--- src/rtl/elevator_direction_sched.sv ---
// LOOK-style direction scheduler for one elevator car.
// Registered direction/target/status outputs with idle, nearest-first
// departure and a reversal hold window that late requests can cancel.
//
// Ports:
//   clk, rst        rising-edge clock, synchronous active-high reset
//   queue_status    per-floor pending request bits
//   current_floor   car position (values >= NUM_FLOORS freeze the block)
//   next_up_ndown   committed direction, 1 = up
//   moving/idle/reversing  one-hot status of the scheduler
//   target_floor    nearest pending floor in the committed direction
module elevator_direction_sched #(
  parameter int NUM_FLOORS   = 8,
  parameter int FLOOR_W      = $clog2(NUM_FLOORS),
  parameter int REVERSE_HOLD = 2
) (
  input  logic                  clk,
  input  logic                  rst,
  input  logic [NUM_FLOORS-1:0] queue_status,
  input  logic [FLOOR_W-1:0]    current_floor,
  output logic                  next_up_ndown,
  output logic                  moving,
  output logic                  idle,
  output logic                  reversing,
  output logic [FLOOR_W-1:0]    target_floor
);

  localparam int CNT_W =
    (REVERSE_HOLD > 1) ? $clog2(REVERSE_HOLD) : 1;
  localparam logic [CNT_W-1:0] HOLD_LOAD =
    (REVERSE_HOLD > 0) ? CNT_W'(REVERSE_HOLD - 1) : '0;

  typedef enum logic [1:0] {
    S_IDLE,
    S_UP,
    S_DOWN,
    S_WAIT
  } state_t;

  state_t             state_q, state_d;
  logic               dir_q, dir_d;
  logic [FLOOR_W-1:0] tgt_q, tgt_d;
  logic [CNT_W-1:0]   cnt_q, cnt_d;
  logic               idle_q, idle_d;
  logic               moving_q, moving_d;
  logic               rev_q, rev_d;

  logic               floor_ok;
  logic               above;
  logic               below;
  logic [FLOOR_W-1:0] near_up;
  logic [FLOOR_W-1:0] near_dn;
  logic [FLOOR_W:0]   cf_ext;
  logic [FLOOR_W:0]   dist_up;
  logic [FLOOR_W:0]   dist_dn;
  logic               up_closer;
  logic               ahead;
  logic               behind;

  assign cf_ext = {1'b0, current_floor};

  // Request decode. The downward scan leaves the lowest index above
  // the car in near_up; the upward scan leaves the highest index below.
  always_comb begin
    logic [FLOOR_W:0] idx;
    floor_ok = 1'b0;
    above    = 1'b0;
    below    = 1'b0;
    near_up  = '0;
    near_dn  = '0;
    idx      = '0;
    for (int i = NUM_FLOORS - 1; i >= 0; i--) begin
      idx = (FLOOR_W + 1)'(i);
      if (idx == cf_ext) floor_ok = 1'b1;
      if (queue_status[i] && (idx > cf_ext)) begin
        above   = 1'b1;
        near_up = idx[FLOOR_W-1:0];
      end
    end
    for (int i = 0; i < NUM_FLOORS; i++) begin
      idx = (FLOOR_W + 1)'(i);
      if (queue_status[i] && (idx < cf_ext)) begin
        below   = 1'b1;
        near_dn = idx[FLOOR_W-1:0];
      end
    end
  end

  assign dist_up   = {1'b0, near_up} - cf_ext;
  assign dist_dn   = cf_ext - {1'b0, near_dn};
  assign up_closer = (dist_up <= dist_dn);

  // Requests relative to the direction held during REVERSE_WAIT.
  assign ahead  = dir_q ? above : below;
  assign behind = dir_q ? below : above;

  always_comb begin
    state_d = state_q;
    dir_d   = dir_q;
    tgt_d   = tgt_q;
    cnt_d   = cnt_q;
    if (floor_ok) begin
      unique case (state_q)
        S_IDLE: begin
          if (above && (!below || up_closer)) begin
            state_d = S_UP;
            dir_d   = 1'b1;
            tgt_d   = near_up;
          end else if (below) begin
            state_d = S_DOWN;
            dir_d   = 1'b0;
            tgt_d   = near_dn;
          end
        end
        S_UP: begin
          if (above) begin
            tgt_d = near_up;
          end else if (below) begin
            if (REVERSE_HOLD == 0) begin
              state_d = S_DOWN;
              dir_d   = 1'b0;
              tgt_d   = near_dn;
            end else begin
              state_d = S_WAIT;
              cnt_d   = HOLD_LOAD;
            end
          end else begin
            state_d = S_IDLE;
          end
        end
        S_DOWN: begin
          if (below) begin
            tgt_d = near_dn;
          end else if (above) begin
            if (REVERSE_HOLD == 0) begin
              state_d = S_UP;
              dir_d   = 1'b1;
              tgt_d   = near_up;
            end else begin
              state_d = S_WAIT;
              cnt_d   = HOLD_LOAD;
            end
          end else begin
            state_d = S_IDLE;
          end
        end
        S_WAIT: begin
          if (ahead) begin
            // A late request in the old direction cancels the turn.
            state_d = dir_q ? S_UP : S_DOWN;
            tgt_d   = dir_q ? near_up : near_dn;
          end else if (!behind) begin
            state_d = S_IDLE;
          end else if (cnt_q == '0) begin
            state_d = dir_q ? S_DOWN : S_UP;
            dir_d   = ~dir_q;
            tgt_d   = dir_q ? near_dn : near_up;
          end else begin
            cnt_d = cnt_q - 1'b1;
          end
        end
        default: state_d = S_IDLE;
      endcase
    end
  end

  always_comb begin
    idle_d   = (state_d == S_IDLE);
    moving_d = (state_d == S_UP) || (state_d == S_DOWN);
    rev_d    = (state_d == S_WAIT);
  end

  always_ff @(posedge clk) begin
    if (rst) begin
      state_q  <= S_IDLE;
      dir_q    <= 1'b1;
      tgt_q    <= '0;
      cnt_q    <= '0;
      idle_q   <= 1'b1;
      moving_q <= 1'b0;
      rev_q    <= 1'b0;
    end else begin
      state_q  <= state_d;
      dir_q    <= dir_d;
      tgt_q    <= tgt_d;
      cnt_q    <= cnt_d;
      idle_q   <= idle_d;
      moving_q <= moving_d;
      rev_q    <= rev_d;
    end
  end

  assign next_up_ndown = dir_q;
  assign target_floor  = tgt_q;
  assign idle          = idle_q;
  assign moving        = moving_q;
  assign reversing     = rev_q;

endmodule

--- config.mk ---
export PLATFORM = ihp-sg13g2
export DESIGN_NAME = elevator_direction_sched
export DESIGN_NICKNAME = d
export VERILOG_FILES = /design/src/rtl/elevator_direction_sched.sv
export SDC_FILE = /design/constraint.sdc
export NUM_CORES = 1
export LEC_CHECK = 0
export BUFFER_PORTS_ARGS = -buffer_cell sg13g2_buf_4
export CAP_MARGIN = 25
export CORE_ASPECT_RATIO = 1.1
export CORE_MARGIN = 25
export CORE_UTILIZATION = 50
export CTS_CLUSTER_DIAMETER = 30
export DETAILED_ROUTE_END_ITERATION = 7
export PLACE_DENSITY = 0.72
export SETUP_SLACK_MARGIN = 0.02
export SLEW_MARGIN = 30
export SYNTH_ARGS = -nofsm -noshare
export SYNTH_HDL_FRONTEND = slang
export SYNTH_SLANG_ARGS = --single-unit
--- constraint.sdc ---
create_clock -name clk -period 1.96 [get_ports clk]
set_input_delay 0.392 -clock clk [delete_from_list [all_inputs] [get_ports clk]]
set_output_delay 0.392 -clock clk [all_outputs]
set_load 0.02 [all_outputs]
Word level (Yosys, flattened, before mapping)
Cells that the tools add are included.

Output and inout bits: 7. Register bits: 10. Input bits: 13. Logic and storage cells: 153.

Equality and inequality tests: 24. $lt $le $gt $ge: 16. Mux-type cells: 75. Bitwise operators: 1. Reductions and logical operators: 27. Add/sub/neg operators: 3.

Operators with widths (number): $mux W3 (21); $mux W1 (38); $mux W2 (12); $logic_and A1 B1 Y1 (16); $ne A2 B2 Y1 const B (8); $eq A3 B3 Y1 const A (4); $gt A3 B3 Y1 const A (4); $lt A3 B3 Y1 const A (4); $pmux W3 S4 (1); $ne A3 B3 Y1 const B (3); $eq A2 B2 Y1 const B (4); $pmux W2 S4 (1); $reduce_and A8 Y1 (1); $sub A3 B3 Y4 (2); $eq A2 B3 Y1 const A (2); $gt A2 B3 Y1 const A (2); $lt A1 B3 Y1 const A (2); $lt A2 B3 Y1 const A (2); $reduce_and A6 Y1 (1); $eq A2 B1 Y1 const B (2); $le A4 B4 Y1 (1); $logic_not A2 Y1 (2); $logic_not A4 Y1 (1); $reduce_and A4 Y1 (1); other kinds (10) (11).

Depth between registers and ports, before layout
Gate-level depths: netlist of run 1.

Depth after elaboration: 18. Mapped depth: 13. Gate-level depth less buffers: 10.

Least setup slack after synthesis of run 1
Ideal clock, no wire load.

Kind: input to register. Start: in current_floor[1]. End: reg tgt_q[0] (netlist: target_floor[0]). Slack: 0.056 ns. Arrival: 1.777 ns. Stages: 12. Buffers on the path: 2. Data required time: 1.832 ns. Setup time: 0.128 ns. Path through: buf_8 > nand3_1 > a221oi_1 > buf_2 > mux2_2 > nand2_1 > nand4_1 > or2_1 > a221oi_1 > nor2_2 > mux2_1 > o21ai_1.

Word-level cells in the longest chain between the ends: 15. Elaborated cells between the ends (all ways): 96. Classes of those cells: add/sub: 2; order compare: 16; eq/ne: 10; mux: 48; reduce/logical: 20.

RTL lines: start: declaration (RTL line 20) `input logic [FLOOR_W-1:0] current_floor,`; $gt A3 B3 Y1 / $lt A1 B3 Y1 (equally long branches) (RTL line 75, 82); $logic_and A1 B1 Y1 (on tied branches) (RTL line 75, 82); $mux W3 / $mux W1 (equally long branches) (RTL line 75, 82); $mux W3, or another cell as far along (6 in series) (RTL line 75) `if (queue_status[i] && (idx > cf_ext)) begin`; $sub A3 B3 Y4, or another cell as far along (RTL line 89) `assign dist_up = {1'b0, near_up} - cf_ext;`; $le A4 B4 Y1 / $logic_not A1 Y1 (equally long branches) (RTL line 91, 105); $logic_or A1 B1 Y1 (RTL line 105) `if (above && (!below || up_closer)) begin`; $logic_and A1 B1 Y1 (RTL line 105); $mux W3 (RTL line 105); $pmux W3 S4 (RTL line 103) `unique case (state_q)`; end signal: assignment (RTL line 185) `tgt_q <= tgt_d;`; end: declaration (RTL line 42) `logic [FLOOR_W-1:0] tgt_q, tgt_d;`.

Several ways; a longest one is shown, not always the timed one. The select of a mux whose other input is x is not followed. A chain may end at the register's enable or synchronous reset.

Final worst setup path of run 1
Start: in current_floor[1]. End: reg tgt_q[2] (netlist: target_floor[2]).

The elaborated chain is that of the path after synthesis.

==> run_results.csv, run 1 <==
group,metric,value,unit
outcome,outcome,"completed",
yosys,yosysUniqueCellTypes,34,
finish,finish.net_count,325,
timing,timing_worst_slew_pin_value,241,ps
detailed_routing,route.vias.total,1775,
global_routing,grt_util_all_layers,5.61,%
floorplanning,design.die.area,14700,sq um
finish,relative_area_change_from_synthesis_to_final_layout,31.7,%
timing,report.final.slew_viol_count,0,
yosys,synthesis.area,2530,sq um
finish,fillCellCount,300,
yosys,ys.warnings.count,1,
floorplanning,rows,19,
timing,post-route-worst-setup-slack,31.1,ps
setup_path,crit_path_class,"input port to flip-flop",
detailed_routing,wl,6190,um
clocking,clk_pin_slew,40,ps
yosys,synth_compound_area_share,26.4,%
timing,finalWorstPathRequiredPeriod,1930,ps
detailed_routing,postRouteAntennaNets,0,
clocking,htree_levels,1,
global_routing,grt_overflow_total,0,
placed_design,port_buffers,19,
yosys,yosysTopAreaCellShare,19.3,%
placed_design,dp_hpwl,4920,um
yosys,combinational_family_with_the_most_area_after_synthesis,"simple AND/OR/NAND/NOR gates",
timing,setup_viol,0,
floorplanning,start_util,52.5,%
global_routing,first_global_vias,1751,
timing,max_slew_margin,90.4,%
setup_path,setup.worst_path.start_class,"input port",
setup_path,critical_path_peak_fanout,8,
timing,final.hold.worst_slack,373,ps
placed_design,place_congestion,0.475,
floorplanning,tap_cells,0,
timing,layout_worst_path_cycle_share,98.4,%
timing,fmaxAchievable,518,MHz
yosys,syn_area_per_cell,11.5,sq um
global_routing,grt_first_pass_wirelength,9760,um
floorplanning,pin_count,20,
setup_path,cp_data_arrival_time,1980,ps
floorplanning,fp.dieW,118,um
clocking,ctsRootBufferMaster,"sg13g2_buf_4",
yosys,synth_top_area_cell,"sg13g2_dfrbpq_1",
setup_path,worst_setup_path_end_kind,"flip-flop",
clocking,clkLatencyLatePin,170,ps
clocking,cts.hold.buffers_added,0,
power,post-layout-total-power,1.03,mW
finish,post-route-util,69.2,%
detailed_routing,post_drt_wl_per_cell,20.0,um
timing,rsz_0062_raised_after_global_routing,"yes",
floorplanning,coreArea,4830,sq um
clocking,cts-buffers-inserted,3,
timing,hold_violations,0,
detailed_routing,drt_iter0_markers,138,
clocking,bufs_on_longest_clock_path,2,
global_routing,grt_max_degree,9,
power,power_density_over_the_cells,309,nW/um^2
placed_design,placement.setup.worst_slack,-130,ps
clocking,clock-sinks,10,
setup_path,cp_data_required_time,2010,ps
finish,layout.cells.non_filler,310,
placed_design,placedCellCount,297,
detailed_routing,drt_pre_antenna_iters,4,
timing,fin_worst_skew,5.94,ps
power,power_leakage,103,nW
clocking,cts_tree,"done",
yosys,synth_seq_area_share,19.3,%
timing,max_fanout_violation_count,0,
floorplanning,die_h,125,um
worst_hold_path,min_path_type,"flip-flop to flip-flop",
detailed_routing,drt-vias-per-instance,5.73,
finish,layout-drive-gt1-share,13.2,%
flow_run,count_of_max_cap_constraint_violations,0,
yosys,synth_xor_area_share,1.15,%
yosys,syn_inst,221,
yosys,muxShareOfSynthArea,4.44,%
yosys,ys_ff_latch,10,
finish,antenna_cells_inserted,0,
yosys,yosys.area_share.simple,38.2,%
global_routing,grt_antenna_before_repair,0,
detailed_routing,drc,0,
yosys,synth.top_cells.by_area,"sg13g2_dfrbpq_1, sg13g2_o21ai_1, sg13g2_nor2_1",
power,vdd_ir_drop_max,3120,uV
==> placed cells by master (no fill, tap or decap), types with 10 or more instances in the layout <==
cell	netlist	layout
sg13g2_nand2_1	20	19
sg13g2_buf_1	4	60
sg13g2_o21ai_1	32	32
sg13g2_dfrbpq_1	10	10
sg13g2_nand3_1	14	14
sg13g2_buf_4	1	19
sg13g2_nor2_1	32	32
sg13g2_tiehi	1	10
sg13g2_inv_1	11	11
sg13g2_a21oi_1	16	15
==> critical path, stage by stage <==
cell             delay [ps]
sg13g2_buf_8             60
sg13g2_buf_8             80
sg13g2_nor2_1            90
sg13g2_a22oi_1          100
sg13g2_a22oi_1          180
sg13g2_mux2_2           220
sg13g2_xor2_1           120
sg13g2_a21o_1           140
sg13g2_a221oi_1         200
sg13g2_buf_1            130
sg13g2_nand2b_1          80
sg13g2_nand4_1          120
sg13g2_a21oi_1           80
==> cells in the mapped netlist (all sizes together) <==
library cell  instances
a22oi                 9
nand3b                1
xor2                  1
tiehi                 1
nand2                20
nor2b                 2
a21oi                16
nor2                 33
and2                  8
a221oi                5
nand3                14
nor3                  9
or4                   1
o21ai                32
or2                   5
a21o                  5
mux2                  6
and3                  4
inv                  12
nand2b                9
xnor2                 1
dfrbpq               10
buf                  11
nand4                 4
or3                   2
==> sequential cells by signal, indices dropped and copies added (netlist names) <==
name,flops
moving,1
state_q,2
next_up_ndown,1
reversing,1
cnt_q,1
idle,1
target_floor,3
==> where the power goes <==
group	total, mW	switching (mW)	internal (mW)
clock network	0.101	0.0445	0.0561
logic	0.526	0.298	0.228
registers	0.406	0.0435	0.363
total	1.03	0.386	0.647
==> final cells by class <==
| cell class | instances | area [sq um] | share of cell area, % |
|---|---|---|---|
| repair buffers | 88 | 871 | 26.1 |
| inverters | 12 | 67.1 | 2.01 |
| flip-flops and latches | 10 | 490 | 14.7 |
| multi-input cells | 187 | 1790 | 53.8 |
| tie cells | 10 | 72.6 | 2.17 |
| clock buffers | 3 | 43.5 | 1.30 |
==> per-layer routing <==
metal   vias up  track usage (%)  wire, um
Metal3       44             9.44      2820
Metal2      774             13.4      3150
Metal5        -                0         0
Metal4        0                0       219
Metal1      957                -         -
==> timing repair <==
action	CTS	global route
setup endpoints to repair	0	6
setup buffers	0	10
resized for setup	0	9
==> final timing paths <==
kind	from	endpoint	slack [ps]	cells after the start
worst max register to register	next_up_ndown$_SDFFE_PP1P_	target_floor[1]$_SDFFE_PP0P_	780	8
worst max-delay path	current_floor[1]	target_floor[2]$_SDFFE_PP0P_	30	13
worst min-delay path	target_floor[2]$_SDFFE_PP0P_	target_floor[2]$_SDFFE_PP0P_	370	2
worst min register to register	target_floor[2]$_SDFFE_PP0P_	target_floor[2]$_SDFFE_PP0P_	370	2
==> metrics by stage <==
step | cell area (sq um) | setup TNS, ps
final | 3340 | 0
after detailed placement | 3150 | -624
after floorplan | 2600 | 0
after global placement | 3150 | -456
after global routing | 3340 | -70.6
after CTS | 3200 | 0
==> logic make-up after synthesis <==
family / count (synthesis)
buffers and inverters: 23
AND/OR/NAND/NOR: 112
AO/OA/AOI/OAI: 67
multiplexers: 6
other: 1
XOR/XNOR: 2
flip-flops: 10
Power figures use the tool's default switching activity.
==> run 2: changes to the inputs <==
PLACE_DENSITY = 0.73   (was 0.72)
==> run 2 against run 1 <==
Against the previous run:
- cell area down 1.2%
- global-route usage increased by 0.15 points
- flip-flop and latch count did not move
- critical path type unchanged
- critical endpoint unchanged
==> run_results.csv, run 2 (same netlist as run 1, synthesis figures left out) <==
group,metric,value,unit
clocking,cts-buffers-inserted,3,
placed_design,placement.setup.worst_slack,-89.3,ps
outcome,outcome,"completed",
timing,fin_worst_skew,3.58,ps
finish,ff_latch_area,490,sq um
floorplanning,coreArea,4830,sq um
finish,layout-drive-gt1-share,12.9,%
worst_hold_path,hold_path_depth,2,
placed_design,place_congestion,0.490,
detailed_routing,wl,6190,um
finish,largest_reg_flops,3,
placed_design,postPlaceCellArea,3140,sq um
power,power_leakage,109,nW
timing,layout_worst_path_cycle_share,99.0,%
finish,layout.cells.most_common_list,"sg13g2_buf_1, sg13g2_nor2_1, sg13g2_o21ai_1, sg13g2_buf_4, sg13g2_nand2_1",
finish,relative_area_change_from_synthesis_to_final_layout,30.1,%
finish,antenna_cells_inserted,0,
timing,timing_worst_slew_pin_value,220,ps
floorplanning,pin_count,20,
worst_hold_path,min_from,"cnt_q$_SDFFE_PP0P_",
worst_hold_path,worst_hold_path.endpoint,"cnt_q$_SDFFE_PP0P_",
detailed_routing,post_drt_wl_per_cell,20.0,um
clocking,cts_tree,"done",
global_routing,grt_max_degree,9,
setup_path,regToRegSetupSlack,760,ps
detailed_routing,route.vias.total,1844,
timing,max_fanout_violation_count,0,
finish,layout.cells.non_filler,309,
timing,report.final.slew_viol_count,0,
clocking,clock-sinks,10,
global_routing,first_global_vias,1794,
power,sequential_share_of_power,40.3,%
setup_path,worst_setup_path_end_kind,"flip-flop",
setup_path,timing.rr.end,"target_floor[1]$_SDFFE_PP0P_",
detailed_routing,drt-vias-per-instance,5.97,
detailed_routing,drc,0,
timing,final_layout_setup_total_negative_slack,0,ps
finish,layout_commonest_cell,"sg13g2_buf_1",
floorplanning,rows,19,
setup_path,cp_data_required_time,2000,ps
power,post-layout-total-power,1.03,mW
timing,post-route-worst-setup-slack,18.9,ps
finish,finish.net_count,324,
detailed_routing,drt_pre_antenna_iters,4,
setup_path,critical_path_peak_fanout,7,
floorplanning,start_util,52.5,%
clocking,clk_pin_slew,40,ps
finish,fillCellCount,276,
setup_path,worstReg2RegStart,"next_up_ndown$_SDFFE_PP1P_",
global_routing,grt_antenna_before_repair,0,
floorplanning,fp.dieW,118,um
detailed_routing,postRouteAntennaNets,0,
setup_path,worstRegToRegCells,8,
floorplanning,design.die.area,14700,sq um
timing,final.hold.worst_slack,364,ps
finish,post-route-util,68.3,%
global_routing,grt_util_all_layers,5.76,%
placed_design,dp_hpwl,5070,um
timing,finalWorstPathRequiredPeriod,1940,ps
flow_run,count_of_max_cap_constraint_violations,0,
global_routing,grt_first_pass_wirelength,10100,um
worst_hold_path,min_path_type,"flip-flop to flip-flop",
timing,rsz_0062_raised_after_global_routing,"yes",
setup_path,cp_data_arrival_time,1980,ps
detailed_routing,drt_iter0_markers,124,
timing,fmaxAchievable,515,MHz
clocking,htree_levels,1,
power,p_sw,0.387,mW
setup_path,crit_path_class,"input port to flip-flop",
power,internal_power,0.645,mW
placed_design,placedCellCount,300,
power,vdd_ir_drop_max,2800,uV
setup_path,setup.worst_path.start_class,"input port",
floorplanning,tap_cells,0,
floorplanning,die_h,125,um
clocking,ctsRootBufferMaster,"sg13g2_buf_4",
global_routing,grt_overflow_total,0,
timing,max_slew_margin,91.2,%
timing,hold_violations,0,
finish,multi_input_comb_area,1790,sq um
timing,setup_viol,0,
finish,final_design_area_no_fill,3300,sq um
clocking,bufs_on_longest_clock_path,2,
clocking,clkLatencyLatePin,170,ps
placed_design,port_buffers,19,
power,power_density_over_the_cells,313,nW/um^2
power,combPwrFrac,50.1,%
power,switching_share,37.5,%
power,clock_power_share,9.5,%
[run 2: cell type report]
| cell class | instances | area share, % |
|---|---|---|
| Inverter | 12 | 2.04 |
| Sequential cell | 10 | 14.9 |
| Tie cell | 10 | 2.20 |
| Clock buffer | 3 | 1.32 |
| Multi-Input combinational cell | 187 | 54.1 |
| Timing Repair Buffer | 87 | 25.5 |
[run 2: worst max-delay path: stages]
cell and delay [ps]:
sg13g2_buf_16 60, sg13g2_buf_2 80, sg13g2_o21ai_1 160, sg13g2_o21ai_1 100, sg13g2_a22oi_1 180, sg13g2_buf_1 130, sg13g2_and3_1 120, sg13g2_a22oi_1 80
sg13g2_a21o_1 120, sg13g2_a221oi_1 220, sg13g2_nand2b_1 120, sg13g2_nand4_1 130, sg13g2_a21oi_1 80
[run 2: worst max path at each step]
stage | start | endpoint | slack [ps] | depth (start not counted)
floorplan | current_floor[1] | target_floor[0]$_SDFFE_PP0P_ | 60 | 12
global placement | current_floor[0] | target_floor[0]$_SDFFE_PP0P_ | -50 | 12
detailed placement | current_floor[1] | target_floor[0]$_SDFFE_PP0P_ | -90 | 12
CTS | current_floor[1] | target_floor[0]$_SDFFE_PP0P_ | 90 | 12
global route | current_floor[0] | target_floor[2]$_SDFFE_PP0P_ | -120 | 12
finish | current_floor[0] | target_floor[2]$_SDFFE_PP0P_ | 20 | 13
[run 2: metal layers]
layer	part of all wire, %	global-route usage (%)	vias up	wire, um
Metal1	-	-	956	-
Metal2	51	14.2	834	3170
Metal3	44	9.37	54	2750
Metal4	4.4	0	0	270
Metal5	0	0	-	0
[run 2: timing repair]
item	CTS	global route
hold buffers	0	0
setup buffers	0	6
endpoints found under the setup margin	0	6
hold endpoints to repair	0	0
resized for setup	0	9
[run 2: power by group through the flow]
stage,Clock [mW],Sequential (mW),Combinational (mW)
after floorplan,0,0.413,0.319
after global placement,0,0.418,0.490
after detailed placement,0,0.418,0.496
after CTS,0.0997,0.416,0.499
after global routing,0.109,0.424,0.568
final,0.0981,0.416,0.518
==> run 3: changes to the inputs <==
CORE_MARGIN = not set   (was 25)
CTS_CLUSTER_SIZE = 4   (was not set)
PLACE_DENSITY = 0.72   (was 0.73)
==> run 3 against run 2 <==
Against the previous run:
- global-route usage is 1.5 points higher
- clock skew hardly changed
- first-iteration DRC count is 27% lower
- critical path type unchanged
- core utilization is 2.2 points higher
- cell count is 0.65% higher
- clock power is 0.7% higher
- fmax is 0.82% lower
- worst hold slack better by 7.3 ps
- power is 0.71% higher
- largest power group unchanged
- die area is 23% lower
- count of clock-buffer cells in the layout stayed put
==> run_results.csv, run 3 (same netlist as run 1, synthesis figures left out) <==
group,metric,value,unit
power,combPwrFrac,51.1,%
setup_path,timing.rr.end,"target_floor[1]$_SDFFE_PP0P_",
floorplanning,pin_count,20,
timing,hold_violations,0,
setup_path,setup.worst_path.start_class,"input port",
detailed_routing,wl,6120,um
finish,fillCellCount,272,
power,vdd_ir_drop_max,2690,uV
setup_path,crit_path_class,"input port to flip-flop",
timing,post-route-worst-setup-slack,2.93,ps
timing,rsz_0062_raised_after_global_routing,"yes",
clocking,cts_tree,"done",
placed_design,placement.setup.worst_slack,-129,ps
timing,layout_worst_path_cycle_share,99.9,%
global_routing,grt_first_pass_wirelength,9680,um
setup_path,cp_data_required_time,2000,ps
power,switching_share,36.9,%
finish,layout_commonest_cell,"sg13g2_buf_1",
outcome,outcome,"completed",
global_routing,first_global_vias,1766,
finish,relative_area_change_from_synthesis_to_final_layout,34.3,%
clocking,ctsRootBufferMaster,"sg13g2_buf_4",
detailed_routing,postRouteAntennaNets,0,
floorplanning,rows,19,
power,power_density_over_the_cells,305,nW/um^2
timing,final.hold.worst_slack,371,ps
power,clock_power_share,9.5,%
setup_path,endpoint,"target_floor[2]$_SDFFE_PP0P_",
floorplanning,tap_cells,0,
setup_path,worstRegToRegCells,8,
setup_path,worstReg2RegStart,"next_up_ndown$_SDFFE_PP1P_",
timing,max_slew_margin,90.6,%
global_routing,grt_antenna_before_repair,0,
worst_hold_path,min_path_type,"flip-flop to flip-flop",
floorplanning,design.die.area,11300,sq um
global_routing,grt_overflow_total,0,
setup_path,worst_setup_path_end_kind,"flip-flop",
setup_path,regToRegSetupSlack,760,ps
clocking,cts-buffers-inserted,3,
placed_design,place_congestion,0.466,
clocking,clk_pin_slew,40,ps
setup_path,crit_slowest_cell,"sg13g2_a221oi_1",
clocking,htree_levels,1,
setup_path,cp_launch_point,"current_floor[0]",
setup_path,cp_data_arrival_time,2000,ps
finish,layout-drive-gt1-share,15.4,%
placed_design,port_buffers,19,
setup_path,crit_path_max_incr_delay,210,ps
detailed_routing,drt_iter0_markers,90,
timing,fmaxAchievable,511,MHz
power,power_leakage,106,nW
clocking,clock-sinks,10,
detailed_routing,drt_pre_antenna_iters,4,
detailed_routing,drt-vias-per-instance,5.97,
detailed_routing,drc,0,
power,internal_power,0.656,mW
timing,final_layout_setup_total_negative_slack,0,ps
finish,finish.net_count,326,
clocking,clkLatencyLatePin,170,ps
finish,largest_reg_flops,3,
floorplanning,fp.dieW,103,um
timing,finalWorstPathRequiredPeriod,1960,ps
floorplanning,coreArea,4830,sq um
detailed_routing,route.vias.total,1857,
placed_design,dp_hpwl,4780,um
floorplanning,die_h,110,um
setup_path,critical_path_peak_fanout,5,
placed_design,postPlaceCellArea,3180,sq um
finish,antenna_cells_inserted,0,
timing,fin_worst_skew,3.99,ps
floorplanning,start_util,52.5,%
timing,max_fanout_violation_count,0,
clocking,cts.hold.buffers_added,0,
setup_path,crit_path_cell_trace,"buf_16 -> or2_2 -> a221oi_1 -> buf_1 -> mux2_2 -> nand2_2 -> nand4_1 -> a21o_1 -> a221oi_1 -> buf_2 -> nand2b_1 -> nand4_1 -> a21oi_1",
timing,setup_viol,0,
clocking,bufs_on_longest_clock_path,2,
detailed_routing,post_drt_wl_per_cell,19.7,um
finish,final_design_area_no_fill,3400,sq um
finish,layout.cells.most_common_list,"sg13g2_buf_1, sg13g2_o21ai_1, sg13g2_nor2_1, sg13g2_nand2_1, sg13g2_buf_4",
global_routing,grt_max_degree,9,
flow_run,count_of_max_cap_constraint_violations,0,
timing,report.final.slew_viol_count,0,
global_routing,grt_util_all_layers,7.26,%
power,sequential_share_of_power,39.4,%
timing,timing_worst_slew_pin_value,235,ps
power,p_sw,0.384,mW
-- run 3: cell types whose count changed in the layout (fill, tap and decap cells not counted) --
cell,delta
sg13g2_buf_8,+5
sg13g2_buf_1,-4
sg13g2_buf_2,+2
sg13g2_buf_4,-1
sg13g2_nand2_1,+1
sg13g2_nand2_2,-1
sg13g2_nand2b_1,-1
sg13g2_nand2b_2,+1
sg13g2_nor2_1,-1
sg13g2_nor2_2,+1
sg13g2_nor3_1,-1
sg13g2_nor3_2,+1
-- run 3: worst min path at each step --
stage	start	depth (start not counted)	to	slack [ps]
floorplan	cnt_q$_SDFFE_PP0P_	2	cnt_q$_SDFFE_PP0P_	320
global placement	target_floor[2]$_SDFFE_PP0P_	2	target_floor[2]$_SDFFE_PP0P_	360
detailed placement	target_floor[2]$_SDFFE_PP0P_	2	target_floor[2]$_SDFFE_PP0P_	360
CTS	target_floor[2]$_SDFFE_PP0P_	2	target_floor[2]$_SDFFE_PP0P_	380
global route	rst	2	reversing$_SDFF_PP0_	380
finish	target_floor[2]$_SDFFE_PP0P_	2	target_floor[2]$_SDFFE_PP0P_	370
-- run 3: repair_timing --
action | CTS | global route
setup buffers | 0 | 9
gates resized for setup | 0 | 15
setup endpoints to repair | 0 | 6
-- run 3: power by group through the flow --
stage                     combinational [mW]  clock [mW]  sequential [mW]
after CTS                              0.501       0.103            0.408
after detailed placement               0.499           0            0.411
after global routing                   0.584       0.111            0.417
final                                  0.531      0.0988            0.409
after floorplan                        0.319           0            0.413
after global placement                 0.496           0            0.412
-- run 3: layout make-up --
| type | count | area, sq um | area share [%] |
|---|---|---|---|
| clock buffer | 3 | 43.5 | 1.28 |
| inverter | 12 | 67.1 | 1.97 |
| multi-input combinational | 187 | 1800 | 52.8 |
| sequential | 10 | 490 | 14.4 |
| tie | 10 | 72.6 | 2.13 |
| timing repair buffer | 89 | 933 | 27.4 |
-- run 3: layer usage --
| layer | wire (um) | vias up | GRT usage [%] |
|---|---|---|---|
| Metal5 | 0 | - | 0 |
| Metal4 | 281 | 0 | 0 |
| Metal3 | 2860 | 74 | 12.3 |
| Metal2 | 2970 | 824 | 17.3 |
| Metal1 | - | 959 | - |
-- run 3: critical path: cells and delay by family --
family	cells	cell delay [ps]
AOI/OAI and AO/OA	4	590
muxes	1	190
and+or+nand+nor	5	510
buffers and inverters	3	300
-- run 3: through the flow --
step	total power, mW	cells	util [%]
2_1_floorplan	0.732	230	-
3_3_place_gp	0.907	299	66.0
3_5_place_dp	0.910	299	66.0
4_1_cts	1.01	302	66.9
5_1_grt	1.11	311	70.5
6_report	1.04	311	70.5
